**src/rtl/vm_multi.sv**
```systemverilog
// Parametrised vending-machine controller: per-item prices and stock, cancel/refund,
// coin rejection and serial $10 change return. Optional VM_RESTOCK_EN adds a restock input.
module vm_multi #(
  parameter int unsigned NUM_ITEMS  = 4,
  parameter int unsigned VALUE_W    = 8,
  parameter logic [NUM_ITEMS*VALUE_W-1:0] PRICES = {8'd40, 8'd30, 8'd20, 8'd10},
  parameter int unsigned STOCK_INIT = 3,
  localparam int unsigned ITEM_W    = $clog2(NUM_ITEMS + 1)
) (
  input  logic                 clk,
  input  logic                 rst,
`ifdef VM_RESTOCK_EN
  input  logic                 restock,
`endif
  input  logic [ITEM_W-1:0]    item,
  input  logic                 sel,
  input  logic                 cancel,
  input  logic                 dollar_10,
  input  logic                 dollar_50,
  output logic [VALUE_W-1:0]   value,
  output logic [ITEM_W-1:0]    item_rels,
  output logic                 change_return,
  output logic                 coin_reject,
  output logic [NUM_ITEMS-1:0] sold_out,
  output logic                 busy
);

  localparam int unsigned STOCK_W = (STOCK_INIT > 0) ? $clog2(STOCK_INIT + 1) : 1;
  localparam int unsigned SUM_W   = VALUE_W + 1;

  typedef enum logic [1:0] {S_IDLE, S_SELECTED, S_DISPENSE, S_CHANGE} state_e;

  state_e               state_q, state_d;
  logic [VALUE_W-1:0]   credit_q, credit_d;
  logic [ITEM_W-1:0]    sel_item_q, sel_item_d;
  logic [STOCK_W-1:0]   stock_q [NUM_ITEMS];
  logic [STOCK_W-1:0]   stock_d [NUM_ITEMS];
  logic [ITEM_W-1:0]    item_rels_q, item_rels_d;
  logic                 change_return_q, change_return_d;
  logic                 coin_reject_q, coin_reject_d;
  logic                 busy_q, busy_d;

  logic                 coin_any;
  logic [SUM_W-1:0]     add;
  logic [SUM_W-1:0]     sum;
  logic                 overflow;
  logic [VALUE_W-1:0]   price;
  logic                 sel_valid;
  logic                 do_change;
  logic [VALUE_W-1:0]   credit_base;

  // Coin arithmetic, price lookup and selection validity
  always_comb begin
    coin_any = dollar_10 | dollar_50;
    add = '0;
    if (dollar_10) add = add + SUM_W'(10);
    if (dollar_50) add = add + SUM_W'(50);
    sum       = SUM_W'(credit_q) + add;
    overflow  = sum[VALUE_W];
    price     = '0;
    sel_valid = 1'b0;
    for (int k = 0; k < int'(NUM_ITEMS); k++) begin
      if (sel_item_q == ITEM_W'(k + 1)) price = PRICES[k*VALUE_W +: VALUE_W];
      if (sel && item == ITEM_W'(k + 1) && stock_q[k] != '0) sel_valid = 1'b1;
    end
  end

  // Next-state and registered-output logic
  always_comb begin
    state_d         = state_q;
    credit_d        = credit_q;
    sel_item_d      = sel_item_q;
    stock_d         = stock_q;
    item_rels_d     = '0;
    change_return_d = 1'b0;
    coin_reject_d   = 1'b0;
    do_change       = 1'b0;
    credit_base     = credit_q;

    case (state_q)
      S_IDLE, S_SELECTED: begin
        if (cancel) begin
          coin_reject_d = coin_any;
          sel_item_d    = '0;
          if (credit_q != '0) do_change = 1'b1;
          else state_d = S_IDLE;
        end else begin
          if (coin_any) begin
            if (overflow) coin_reject_d = 1'b1;
            else credit_base = sum[VALUE_W-1:0];
          end
          credit_d = credit_base;
          if (state_q == S_SELECTED && credit_q >= price) begin
            state_d     = S_DISPENSE;
            credit_d    = credit_base - price;
            item_rels_d = sel_item_q;
            for (int k = 0; k < int'(NUM_ITEMS); k++) begin
              if (sel_item_q == ITEM_W'(k + 1)) stock_d[k] = stock_q[k] - STOCK_W'(1);
            end
          end else if (sel_valid) begin
            state_d    = S_SELECTED;
            sel_item_d = item;
          end
`ifdef VM_RESTOCK_EN
          if (state_q == S_IDLE && restock) begin
            for (int k = 0; k < int'(NUM_ITEMS); k++) stock_d[k] = STOCK_W'(STOCK_INIT);
          end
`endif
        end
      end
      S_DISPENSE: begin
        coin_reject_d = coin_any;
        sel_item_d    = '0;
        if (credit_q != '0) do_change = 1'b1;
        else state_d = S_IDLE;
      end
      default: begin
        coin_reject_d = coin_any;
        do_change     = 1'b1;
      end
    endcase

    // Each change step returns one $10 unit; the step that empties credit lands in IDLE
    if (do_change) begin
      credit_d        = credit_q - VALUE_W'(10);
      change_return_d = 1'b1;
      state_d         = (credit_q == VALUE_W'(10)) ? S_IDLE : S_CHANGE;
    end

    busy_d = (state_d == S_DISPENSE) || (state_d == S_CHANGE);
  end

  always_ff @(posedge clk or negedge rst) begin
    if (!rst) begin
      state_q         <= S_IDLE;
      credit_q        <= '0;
      sel_item_q      <= '0;
      item_rels_q     <= '0;
      change_return_q <= 1'b0;
      coin_reject_q   <= 1'b0;
      busy_q          <= 1'b0;
      for (int k = 0; k < int'(NUM_ITEMS); k++) stock_q[k] <= STOCK_W'(STOCK_INIT);
    end else begin
      state_q         <= state_d;
      credit_q        <= credit_d;
      sel_item_q      <= sel_item_d;
      item_rels_q     <= item_rels_d;
      change_return_q <= change_return_d;
      coin_reject_q   <= coin_reject_d;
      busy_q          <= busy_d;
      for (int k = 0; k < int'(NUM_ITEMS); k++) stock_q[k] <= stock_d[k];
    end
  end

  always_comb begin
    for (int k = 0; k < int'(NUM_ITEMS); k++) sold_out[k] = (stock_q[k] == '0);
  end

  assign value         = credit_q;
  assign item_rels     = item_rels_q;
  assign change_return = change_return_q;
  assign coin_reject   = coin_reject_q;
  assign busy          = busy_q;

endmodule

```
**config.mk**
```make
export PLATFORM = asap7
export DESIGN_NAME = vm_multi
export DESIGN_NICKNAME = d
export VERILOG_FILES = /design/src/rtl/vm_multi.sv
export SDC_FILE = /design/constraint.sdc
export NUM_CORES = 1
export LEC_CHECK = 0
export BUFFER_PORTS_ARGS = -buffer_cell BUFx2_ASAP7_75t_R
export CORE_MARGIN = 0.5
export CORE_UTILIZATION = 30
export CORNER = BC
export CTS_CLUSTER_DIAMETER = 15
export DETAILED_ROUTE_END_ITERATION = 10
export HOLD_SLACK_MARGIN = 5.0
export PLACE_DENSITY = 0.57
export SLEW_MARGIN = 20
export SYNTH_ARGS = -nofsm -noshare
export SYNTH_HDL_FRONTEND = slang
export SYNTH_SLANG_ARGS = --single-unit
```
**constraint.sdc**
```tcl
# times in ps, capacitances in fF
create_clock -name clk -period 409 [get_ports clk]
set_clock_uncertainty 20 [all_clocks]
set_input_delay 20.45 -clock clk [delete_from_list [all_inputs] [get_ports clk]]
set_output_delay 20.45 -clock clk [all_outputs]
set_load 2 [all_outputs]
```
======== Word-level counts from Yosys, hierarchy flattened ========
Cells that the tools add are included.
storage, ports and cells
  register bits ........................... 27
  input bits .............................. 9
  output and inout bits ................... 18
  logic and storage cells ................. 107
cells by class
  $add $sub $neg .......................... 8
  order comparisons ....................... 1
  equality and inequality tests ........... 16
  mux-type cells .......................... 40
  bitwise gates (word level) .............. 2
  reductions and logical operators ........ 29
operator list
  operator                                                               count
  8-bit two-way mux                                                      11
  3-bit two-way mux                                                      6
  4-bit AND reduction                                                    4
  3-bit by 2-bit equality test with 1-bit output, second input constant  4
  2-bit two-way mux                                                      6
  2-bit nonzero test                                                     6
  1-bit two-way mux                                                      11
  2-bit zero test                                                        5
  8-bit by 9-bit adder with 9-bit output                                 1
  9-bit by 6-bit adder with 9-bit output, second input constant          1
  1-bit logical AND                                                      9
  9-bit two-way mux                                                      1
  8-bit by 4-bit equality test with 1-bit output, second input constant  1
  8-bit greater-or-equal comparator                                      1
  4-bit two-way mux                                                      2
  8-bit nonzero test                                                     1
  2-bit by 1-bit subtractor with 2-bit output, second input constant     4
  8-bit by 4-bit subtractor with 8-bit output, second input constant     1
  8-bit subtractor                                                       1
  2-bit equality test, second input constant                             3
  3-bit by 1-bit equality test with 1-bit output, second input constant  2
  3-bit equality test, second input constant                             2
  3-bit inequality test, second input constant                           2
  3-bit case mux with 2 select lines                                     1
  other kinds (10)                                                       10

======== Longest topological paths before layout ========
Gate-level depths: netlist (run 1).
  word-level depth ........................ 14
  depth in mapped cells ................... 16
  mapped depth without buffers ............ 15

======== Worst setup path before layout (run 1) ========
OpenSTA, ideal clock, no wires.
  kind .................................... reg2reg
  from .................................... reg credit_q[1] (netlist: value[1])
  to ...................................... reg credit_q[7] (netlist: value[7])
  setup time .............................. 14.8 ps
  arrival ................................. 345.5 ps
  data required time ...................... 374.2 ps
  slack ................................... 28.7 ps
  cell stages (with the launch flop) ...... 17
  path buffers ............................ 1
  period minus slack after synthesis ...... 380.3 ps
  cell sequence ........................... DFFASRHQNx1 BUFx2 OA21x2 OR3x1 AO21x1 AO21x1 AND2x2 XNOR2x2 OR2x2 FAx1 INVx1 OAI21x1 AO211x2 AO21x1 AOI22x1 OA211x2 OA222x2
between the ends
  longest elaborated chain between the ends .. 10
  elaborated cells between the ends (all ways) .. 20
  classes of those cells .................. add/sub: 3; order compare: 1; eq/ne: 1; mux: 11; reduce/logical: 4
RTL lines
  what                                    RTL line  text
  from (decl)                             34        logic [VALUE_W-1:0] credit_q, credit_d;
  from (signal assigned)                  145       credit_q <= credit_d;
  8-bit by 9-bit adder with 9-bit output  58        sum = SUM_W'(credit_q) + add;
  8-bit two-way mux                       89        if (overflow) coin_reject_d = 1'b1;
  8-bit two-way mux                       88        if (coin_any) begin
  8-bit two-way mux                       82        if (cancel) begin
  8-bit two-way mux                       80        case (state_q)
  8-bit subtractor                        95        credit_d = credit_base - price;
  8-bit two-way mux                       93        if (state_q == S_SELECTED && credit_q >= price) begin
  8-bit two-way mux                       82
  8-bit two-way mux                       80
  8-bit two-way mux                       124       if (do_change) begin
Parallel ways exist; a longest one is shown, timed or not. The select of a mux whose other input is x is not followed.
A chain may end at the register's enable or synchronous reset.

======== Worst setup path after layout (run 1) ========
  from .................................... reg credit_q[3] (netlist: value[3])
  to ...................................... reg credit_q[7] (netlist: value[7])
The elaborated chain is that of the path after synthesis.

==> results of run 1 <==
[routing by layer]
| layer | global-route usage | part of all wire | wire length [um] | vias up |
|---|---|---|---|---|
| M1 | - | - | - | 979 |
| M3 | 0.135 | 0.49 | 333 | 142 |
| M7 | 0 | 0 | 0 | - |
| M5 | 0.0122 | 0.016 | 11 | 0 |
| M4 | 0.0173 | 0.081 | 55 | 14 |
| M2 | 0.166 | 0.41 | 279 | 1374 |
| M6 | 0 | 0 | 0 | 0 |
[worst max-delay path: stages, from the launching register on]
cell	delay, ps
DFFASRHQNx1	71
OA21x2	24
OR3x1	25
AO21x1	22
AO21x1	24
AND2x2	19
XNOR2x2	21
OR2x2	15
FAx1	19
INVx1	14
OAI21x1	10
AO211x2	21
AO21x1	20
AOI22x1	13
OA211x2	21
OA222x2	25
[how the worst max path moves through the flow]
stage | startpoint | endpoint | cells past startpoint
CTS | value[3] | value[7] | 15
global placement | value[3] | value[7] | 15
floorplan | value[1] | value[7] | 16
global route | value[3] | value[7] | 15
detailed placement | value[3] | value[7] | 15
finish | value[3] | value[7] | 15
[through the flow]
stage	area, sq um	util	std cells
2_1_floorplan	33.3	-	276
3_3_place_gp	37.0	0.349	374
3_5_place_dp	37.0	0.349	374
4_1_cts	38.8	0.367	399
5_1_grt	38.8	0.367	399
6_report	38.8	0.367	399
[sequential cells by signal, summed over array words and instances (netlist names)]
signal,cells
sel_item_q,3
value,7
item_rels,3
coin_reject,1
change_return,1
stock_q,8
state_q,1
busy,1
[logic make-up after synthesis]
logic type | Yosys count | share of synthesized area
xor gates and xnor gates | 19 | 0.0954
adders and majority gates | 3 | 0.0167
AOI/OAI and AO/OA | 74 | 0.265
buffers and inverters | 41 | 0.0791
DFF | 25 | 0.294
other | 2 | 0.00271
and+or+nand+nor | 88 | 0.247
[cell usage in the layout (no fill, tap or decap), drive strengths merged, types with 2 or more instances in the layout]
cell type | Yosys | layout
XNOR2 | 17 | 17
AND2 | 25 | 25
TIEHI | 1 | 25
OR3 | 4 | 4
OR2 | 7 | 7
INV | 30 | 31
AO221 | 4 | 4
XOR2 | 2 | 2
OA211 | 6 | 6
AO32 | 4 | 4
AO21 | 27 | 27
BUF | 11 | 57
FA | 2 | 2
AOI21 | 6 | 6
AND4 | 3 | 3
OAI21 | 3 | 3
OA21 | 11 | 11
NOR2 | 7 | 7
NAND2 | 12 | 12
OR4 | 3 | 3
AO211 | 4 | 4
AO22 | 2 | 2
OA22 | 3 | 3
DFFASRHQN | 25 | 25
AND3 | 24 | 24
[power by group through the flow]
stage                     registers [uW]  clock network [uW]  logic, uW
after floorplan                      141                   0        467
after detailed placement             154                   0        519
after global placement               154                   0        520
after CTS                            151                43.3        529
final                                151                41.9        531
after global routing                 153                46.0        552
[cell type report]
class,count,area (sq um),area share
Clock buffer,3,0.219,0.00563
Clock inverter,1,0.0875,0.00225
Inverter,30,1.49,0.0383
Multi-Input combinational cell,184,20.1,0.519
Sequential cell,25,9.48,0.244
Tap cell,76,2.22,0.0571
Tie cell,26,1.14,0.0293
Timing Repair Buffer,54,4.05,0.104
==> key figures, run 1 <==
Yosys
  • Area leader, netlist: DFFASRHQNx1
  • Largest cells by area after synthesis: DFFASRHQNx1 29%, XNOR2x2 7.5%, AO21x1 7.3%
  • Top post-synthesis cells by count: 27 x AO21x1, 27 x INVx1, 25 x AND2x2, 25 x DFFASRHQNx1, 24 x AND3x1
  • Distinct cell type count after synthesis: 40
  • Count of state elements after synthesis: 25
  • Ys async rst share: 1.00
  • Number of warnings issued by yosys: 1
  • Ys flop type: DFFASRHQNx1
  • Avg Synthesized Cell Area: 0.128 sq um
  • Synth Instances: 252
  • Netlist Area Pre-Place: 32.3 sq um
  • Synth top area share: 0.294
  • Seq/Total Area, Yosys: 0.294

GRT
  • Vias in the first global route: 2,311
  • First-pass GRT wire length: 1.11 mm
  • Tot GR Track Use: 0.0680
  • Largest net degree at the start of global routing: 26
  • Grt total ovfl: 0

Die
  • Die height: 11.4 um
  • Die Wd: 11.4 um
  • Die area: 129 sq um
  • Top Ports: 27
  • Initial core utilization: 0.305
  • Core Footprint: 106 sq um
  • Row cnt: 38

Cells and area
  • # nets final: 335
  • # diodes: 0
  • Area delta synth->final: 20.3%
  • FILL cells: 530
  • Fraction of layout cells with a size suffix above 1: 0.421

Worst setup path
  • Setup CP Type: reg2reg
  • Worst flop-to-flop path endpoint: value[7]
  • Worst Path Arrival: 403 ps
  • Worst-case reg-to-reg path depth: 15
  • Crit start category: flop
  • Critical-path maximum fanout: 5
  • R2R Setup Slk: 12 ps
  • Setup crit end kind: flop
  • Req. time, crit path: 415 ps
  • Critical register-to-register path startpoint: value[3]

Timing
  • Worst setup margin: 12.2 ps
  • Slew Viols, Final: 0
  • Worst hold slack: 14.0 ps
  • Final setup vio count: 0
  • Post-Route Setup TNS: 0 ps
  • Post-layout min period: 397 ps
  • Pin slew with the least headroom to its limit: 92.1 ps
  • RSZ-0062 raised after global routing: no
  • Achievable Freq: 2520 MHz
  • Relative slew slack: 0.712
  • Tcrit/Tclk final: 0.970
  • Final hold vios: 0

Drt
  • Wire per inst: 1.70 um
  • Post-Route WL: 679 um
  • DRC violations left: 0
  • Vias per cell: 6.29
  • ANT nets after route: 0
  • 1st-iter DRT viols: 57
  • Pre-Repair DR Iteration Count: 2
  • Via count: 2,509

Flow run
  • Max-cap violations: 0

Clock tree
  • Later-pin clock latency in the skew report: 39 ps
  • CTS root buf: BUFx2
  • Clk slew on worst S/H paths: 33 ps
  • TritonCTS Buffers: 3
  • Post-CTS setup buffers: 0
  • CTS tree: done
  • CTS resizes: 0
  • Clock sink count: 25
  • H-tree Lvls: 1
  • Maximum count of clock buffers along a single path: 2
  • Hold buffers post-CTS: 21

Place
  • Port Buffer Count: 25
  • GPL Wtd Cong: 0.546
  • Pre-CTS setup slack: 19.0 ps
  • Dpl hpwl: 534 um

Power and ir drop
  • VDD IR max: 3950 uV
  • Static leakage: 0.0218 uW
  • Net Sw Power: 328 uW
  • Combinational share of power: 0.733
  • Pwr Density: 18,700 nW/um^2
  • Design Power: 724 uW
  • Internal power: 396 uW
  • Sequential power share: 0.209
  • Sw Ratio: 0.453
  • Clock network fraction of total power: 0.058

Hold path
  • Min-Delay Path Class: in2async

Run status
  • Status: finished, final reports clean
No activity file was read; power rests on OpenSTA's default activity.
==> run 2, diff against run 1 <==
--- a/config.mk
+++ b/config.mk
@@ -6,13 +6,15 @@
 export NUM_CORES = 1
 export LEC_CHECK = 0
 export BUFFER_PORTS_ARGS = -buffer_cell BUFx2_ASAP7_75t_R
+export CELL_PAD_IN_SITES_DETAIL_PLACEMENT = 1
+export CELL_PAD_IN_SITES_GLOBAL_PLACEMENT = 2
 export CORE_MARGIN = 0.5
 export CORE_UTILIZATION = 30
 export CORNER = BC
 export CTS_CLUSTER_DIAMETER = 15
 export DETAILED_ROUTE_END_ITERATION = 10
 export HOLD_SLACK_MARGIN = 5.0
-export PLACE_DENSITY = 0.57
+export PLACE_DENSITY = 0.75
 export SLEW_MARGIN = 20
 export SYNTH_ARGS = -nofsm -noshare
 export SYNTH_HDL_FRONTEND = slang
==> run 2 against run 1 <==
  * Routed wire length rose by 12%
  * Die area stayed put
  * First-iteration DRC count down 1.8%
  * Highest routed layer unchanged
==> key figures, run 2 (synthesis gave the netlist of run 1 again) <==
Run status
  • Status: finished, final reports clean

Drt
  • Post-Route WL: 761 um (+12%)
  • 1st-iter DRT viols: 56 (-1.8%)
  • Pre-Repair DR Iteration Count: 2 (unchanged)
  • M3 wire length: 388 um (+17%)
  • M4 routed WL: 31 um (-44%)
  • M2 wire length: 324 um (+16%)
  • ANT nets after route: 0 (unchanged)
  • Via count: 2,550 (+1.6%)
  • Vias per cell: 6.41 (+1.9%)
  • Wire per inst: 1.91 um (+12%)
  • DRC violations left: 0 (unchanged)

GRT
  • First-pass GRT wire length: 1.24 mm (+12%)
  • Tot GR Track Use: 0.0766 (+0.00862)
  • Largest net degree at the start of global routing: 26 (unchanged)
  • Vias in the first global route: 2,493 (+7.9%)
  • Grt total ovfl: 0 (unchanged)

Die
  • Die Wd: 11.4 um (unchanged)
  • Top Ports: 27 (unchanged)
  • Core Footprint: 106 sq um (unchanged)
  • Die height: 11.4 um (unchanged)
  • Initial core utilization: 0.305 (unchanged)
  • Die area: 129 sq um (unchanged)
  • Row cnt: 38 (unchanged)

Cells and area
  • # diodes: 0 (unchanged)
  • # nets final: 334 (-0.30%)
  • Fraction of layout cells with a size suffix above 1: 0.419 (-0.00180)
  • Area delta synth->final: 20.1%
  • Most common cell after layout, fill and taps aside: BUFx2
  • Most frequent cells in the layout: 49 x BUFx2, 27 x INVx1, 27 x AO21x1
  • Largest Register: stock_q
  • Number of flip-flops under the largest register name: 8 (unchanged)

Place
  • Dpl hpwl: 592 um (+11%)
  • Port Buffer Count: 25 (unchanged)
  • Pre-CTS setup slack: 16.9 ps (-2.05 ps)
  • GPL Wtd Cong: 0.545 (-0.13%)

Clock tree
  • CTS tree: done
  • Maximum count of clock buffers along a single path: 2 (unchanged)
  • Hold buffers post-CTS: 21 (unchanged)
  • CTS root buf: BUFx2
  • Later-pin clock latency in the skew report: 40 ps (about the same)
  • CTS resizes: 0 (unchanged)
  • TritonCTS Buffers: 3 (unchanged)
  • Clk slew on worst S/H paths: 38 ps (+5 ps)
  • Post-CTS setup buffers: 0 (unchanged)
  • H-tree Lvls: 1 (unchanged)
  • Clock sink count: 25 (unchanged)

Worst setup path
  • Crit path max-delay family: compound AO/OA/AOI/OAI gates
  • CP Depth: 15 (unchanged)
  • Worst flop-to-flop path endpoint: value[7]
  • CP peak stage delay: 71 ps (about the same)
  • Slowest stage cell on the critical path: DFFASRHQNx1
  • Setup crit end kind: flop
  • Crit start category: flop
  • Critical register-to-register path startpoint: value[3]
  • CP most frequent cell: AO21x1
  • Worst-case reg-to-reg path depth: 15 (unchanged)
  • Setup CP Type: reg2reg
  • Critical-path maximum fanout: 5 (unchanged)
  • WP buf/inv: 1 (unchanged)
  • R2R Setup Slk: 12 ps (about the same)
  • Worst Path Arrival: 406 ps (+3 ps)
  • Critical-path cell list: OA21x2 > OR3x1 > AO21x1 > AO21x1 > AND2x2 > XNOR2x2 > OR2x2 > FAx1 > INVx1 > OAI21x1 > AO211x2 > AO21x1 > AOI22x1 > OA211x2 > OA222x2
  • Req. time, crit path: 418 ps (+3 ps)

Timing
  • Post-Route Setup TNS: 0 ps (unchanged)
  • Final setup vio count: 0 (unchanged)
  • RSZ-0062 raised after global routing: no
  • Final hold vios: 0 (unchanged)
  • Pin slew with the least headroom to its limit: 94.5 ps (+2.38 ps)
  • Tcrit/Tclk final: 0.970 (about the same)
  • Achievable Freq: 2520 MHz (about the same)
  • Worst setup margin: 12.1 ps (-0.0499 ps)
  • Slew Viols, Final: 0 (unchanged)
  • Relative slew slack: 0.705 (-0.00743)
  • Post-layout min period: 397 ps (+0.0499 ps)

Flow run
  • Max-cap violations: 0 (unchanged)

Power and ir drop
  • Static leakage: 0.0217 uW (-0.25%)
  • Design Power: 730 uW (+0.80%)
  • Pwr Density: 18,800 nW/um^2 (+0.99%)
  • VDD IR max: 3200 uV (-19%)

Hold path
  • Min-Delay Path Class: in2async
## run 2: metal layers
layer  share of wire  global-route usage  up-vias
M1                 -                   -      978
M2              0.43               0.185     1457
M3              0.51               0.160       96
M4             0.041             0.00800       19
M5             0.021              0.0182        0
M6                 0                   0        0
M7                 0                   0        -
## run 2: through the flow
| stage | util | cell area, sq um | std cells | hold slack, ps |
|---|---|---|---|---|
| after floorplan | - | 33.3 | 276 | -25.3 |
| after global placement | 0.349 | 36.9 | 373 | 18.3 |
| after detailed placement | 0.349 | 36.9 | 373 | 18.8 |
| after CTS | 0.366 | 38.7 | 398 | 10.8 |
| after global routing | 0.366 | 38.7 | 398 | 11.7 |
| final | 0.366 | 38.7 | 398 | 12.7 |
## run 2: layout make-up
type                       instances  area (sq um)
fill                             670          67.1
multi-input combinational        184          20.1
sequential                        25          9.48
timing repair buffer              53          3.97
tap                               76          2.22
inverter                          30          1.49
tie                               26          1.14
clock buffer                       3         0.219
clock inverter                     1         0.102
## run 2: worst max-delay path by stage
| stage | end | start |
|---|---|---|
| final | value[7] | value[3] |
| after global routing | value[7] | value[3] |
| after CTS | value[7] | value[3] |
| after detailed placement | value[7] | value[3] |
| after global placement | value[7] | value[3] |
| after floorplan | value[7] | value[1] |
## run 2: worst min-delay path: cells and delay by family
family                 cells  cell delay [ps]
buffers and inverters      5               85
## run 2: power breakdown
part / total (uW) / switching (uW) / internal, uW / leakage [uW]
Sequential: 152 / 33.7 / 118 / 0.00301
Combinational: 532 / 269 / 263 / 0.0185
Clock: 45.6 / 33.1 / 12.5 / 0.000212
==> run 3, diff against run 2 <==
--- a/config.mk
+++ b/config.mk
@@ -14,7 +14,7 @@
 export CTS_CLUSTER_DIAMETER = 15
 export DETAILED_ROUTE_END_ITERATION = 10
 export HOLD_SLACK_MARGIN = 5.0
-export PLACE_DENSITY = 0.75
+export PLACE_DENSITY = 0.78
 export SLEW_MARGIN = 20
 export SYNTH_ARGS = -nofsm -noshare
 export SYNTH_HDL_FRONTEND = slang
==> constraint.sdc (replaced) <==
# times in ps, capacitances in fF
create_clock -name clk -period 350 [get_ports clk]
set_clock_uncertainty 20 [all_clocks]
set_input_delay 17.5 -clock clk [delete_from_list [all_inputs] [get_ports clk]]
set_output_delay 17.5 -clock clk [all_outputs]
set_load 2 [all_outputs]
==> run 3 against run 2 <==
  * Combinational power grew 33%
  * Utilization grew 2.2 points
  * Routed wire length grew 2.2%
  * Die area is the same
  * Critical endpoint is now value[6]
  * Clock power grew 17%
  * Final area grew 6.1%
  * Via count grew 3.9%
  * Sequential power grew 11%
  * The flow now finishes with violations (setup timing)
  * Maximum frequency grew 8.7%
  * Hold slack lost 3.5 ps
==> key figures, run 3 (synthesis gave the netlist of run 1 again) <==
Drt
  • Pre-Repair DR Iteration Count: 3 (+1)
  • DRC violations left: 0 (unchanged)
  • Post-Route WL: 778 um (+2.2%)
  • Vias per cell: 6.26 (-2.3%)
  • 1st-iter DRT viols: 69 (+23%)
  • Via count: 2,649 (+3.9%)
  • Wire per inst: 1.84 um (-3.8%)
  • ANT nets after route: 0 (unchanged)

Timing
  • Slew Viols, Final: 0 (unchanged)
  • Relative slew slack: 0.689 (-0.0155)
  • Pin slew with the least headroom to its limit: 99.5 ps (+4.97 ps)
  • Achievable Freq: 2740 MHz (+8.7%)
  • RSZ-0062 raised after global routing: yes
  • Post-Route Setup TNS: -58.2 ps (-58.2 ps)
  • Worst setup margin: -15.0 ps (-27.2 ps)
  • Worst hold slack: 9.23 ps (-3.49 ps)
  • Post-layout min period: 365 ps (-31.8 ps)
  • Final hold vios: 0 (unchanged)
  • Tcrit/Tclk final: 1.04 (+0.0727)
  • Final setup vio count: 4 (+4)

Clock tree
  • Clock sink count: 25 (unchanged)
  • H-tree Lvls: 1 (unchanged)
  • CTS root buf: BUFx2
  • Maximum count of clock buffers along a single path: 2 (unchanged)
  • Clk slew on worst S/H paths: 36 ps (about the same)
  • CTS tree: done
  • TritonCTS Buffers: 3 (unchanged)
  • Later-pin clock latency in the skew report: 40 ps (about the same)

Power and ir drop
  • Static leakage: 0.0238 uW (+9.3%)
  • Internal power: 521 uW (+32%)
  • Sequential power share: 0.183 (-0.025)
  • VDD IR max: 3840 uV (+20%)
  • Net Sw Power: 406 uW (+21%)
  • Combinational share of power: 0.760 (+0.031)
  • Sw Ratio: 0.438 (-0.0219)
  • Pwr Density: 22,600 nW/um^2 (+20%)
  • Clock network fraction of total power: 0.057 (-0.005)

GRT
  • Vias in the first global route: 2,632 (+5.6%)
  • Tot GR Track Use: 0.0778 (+0.00115)
  • Grt total ovfl: 0 (unchanged)
  • First-pass GRT wire length: 1.25 mm (+0.64%)
  • Largest net degree at the start of global routing: 26 (unchanged)

Cells and area
  • Most frequent cells in the layout: 49 x BUFx2, 31 x BUFx3, 27 x INVx1
  • Final Instance Area: 41.1 sq um (+6.1%)
  • Fraction of layout cells with a size suffix above 1: 0.467 (+0.0476)
  • FILL cells: 706 (+5.4%)
  • # nets final: 359 (+7.5%)
  • Number of flip-flops under the largest register name: 8 (unchanged)
  • Final Util: 0.389 (+0.0225)
  • # diodes: 0 (unchanged)
  • Most common cell after layout, fill and taps aside: BUFx2
  • Largest Register: stock_q
  • Area delta synth->final: 27.5%

Run status
  • Failing checks: setup timing
  • Status: finished, violations left

Worst setup path
  • Crit start category: flop
  • Setup CP Type: reg2reg
  • Setup crit end kind: flop
  • Req. time, crit path: 356 ps (-62 ps)
  • Critical-path maximum fanout: 3 (-2)
  • R2R Setup Slk: -15 ps (-27 ps)
  • Worst Path Arrival: 371 ps (-35 ps)

Place
  • Dpl hpwl: 600 um (+1.5%)
  • GPL Wtd Cong: 0.536 (-1.6%)
  • Port Buffer Count: 25 (unchanged)
  • Placed Area: 38.8 sq um (+5.2%)

Die
  • Top Ports: 27 (unchanged)
  • Die Wd: 11.4 um (unchanged)
  • Initial core utilization: 0.305 (unchanged)
  • Core Footprint: 106 sq um (unchanged)
  • Die area: 129 sq um (unchanged)
  • Row cnt: 38 (unchanged)
  • Die height: 11.4 um (unchanged)

Hold path
  • Min-Delay Path Class: in2async

Flow run
  • Max-cap violations: 0 (unchanged)
## run 3: layout make-up
cell class              instances  area [sq um]  share of cell area
clock buffers                   3         0.219             0.00532
repair buffers                 78          6.21               0.151
well taps                      76          2.22              0.0539
flip-flops and latches         25          9.48               0.230
multi-input cells             184          20.3               0.493
inverters                      30          1.49              0.0362
tie cells                      26          1.14              0.0277
clock inverters                 1         0.102             0.00248
## run 3: routing by layer
layer	GRT usage	wire length, um
M7	0	0
M6	0	0
M5	0.0192	18
M4	0.00992	39
M3	0.166	400
M2	0.181	319
## run 3: critical path, cell delays in order, from the launching register on
cell	delay (ps)
DFFASRHQNx1	55
BUFx6f	20
INVx11	5
OA211x2	24
NOR3x1	13
AO21x2	19
AND2x2	16
XNOR2x2	25
OR2x2	18
FAx1	24
FAx1	25
INVx1	10
AO221x1	21
OA211x2	21
XNOR2x1	16
AO32x1	19
## run 3: stage by stage
stage | worst slack, ps | power (uW) | instances
2_1_floorplan | -22.8 | 711 | 276
3_3_place_gp | -6.55 | 845 | 394
3_5_place_dp | -10.9 | 849 | 394
4_1_cts | -15.5 | 924 | 422
5_1_grt | -27.3 | 965 | 423
6_report | -15.0 | 927 | 423
## run 3: timing repair
action,in CTS,in global routing
resized for setup,0,1
pin swaps,5,0
setup buffers,3,1
setup endpoints to repair,4,4
hold buffers,21,0
endpoints found under the hold margin,34,0
## run 3: power by group through the flow
stage	combinational (uW)	clock [uW]	sequential, uW
CTS	700	54.7	170
detailed placement	675	0	174
global route	735	57.8	172
global placement	672	0	173
floorplan	546	0	164
finish	705	53.2	169
## run 3: worst paths after layout
| path | depth (start not counted) | end | from |
|---|---|---|---|
| setup / recovery | 15 | value[6] | value[3] |
| hold reg to reg | 1 | stock_q[7] | stock_q[7] |
| max in group asynchronous | 5 | stock_q[6] | rst |
| min in group clk | 6 | state_q[0] | sel |
| setup reg to reg | 15 | value[6] | value[3] |
| hold / removal | 5 | coin_reject | rst |
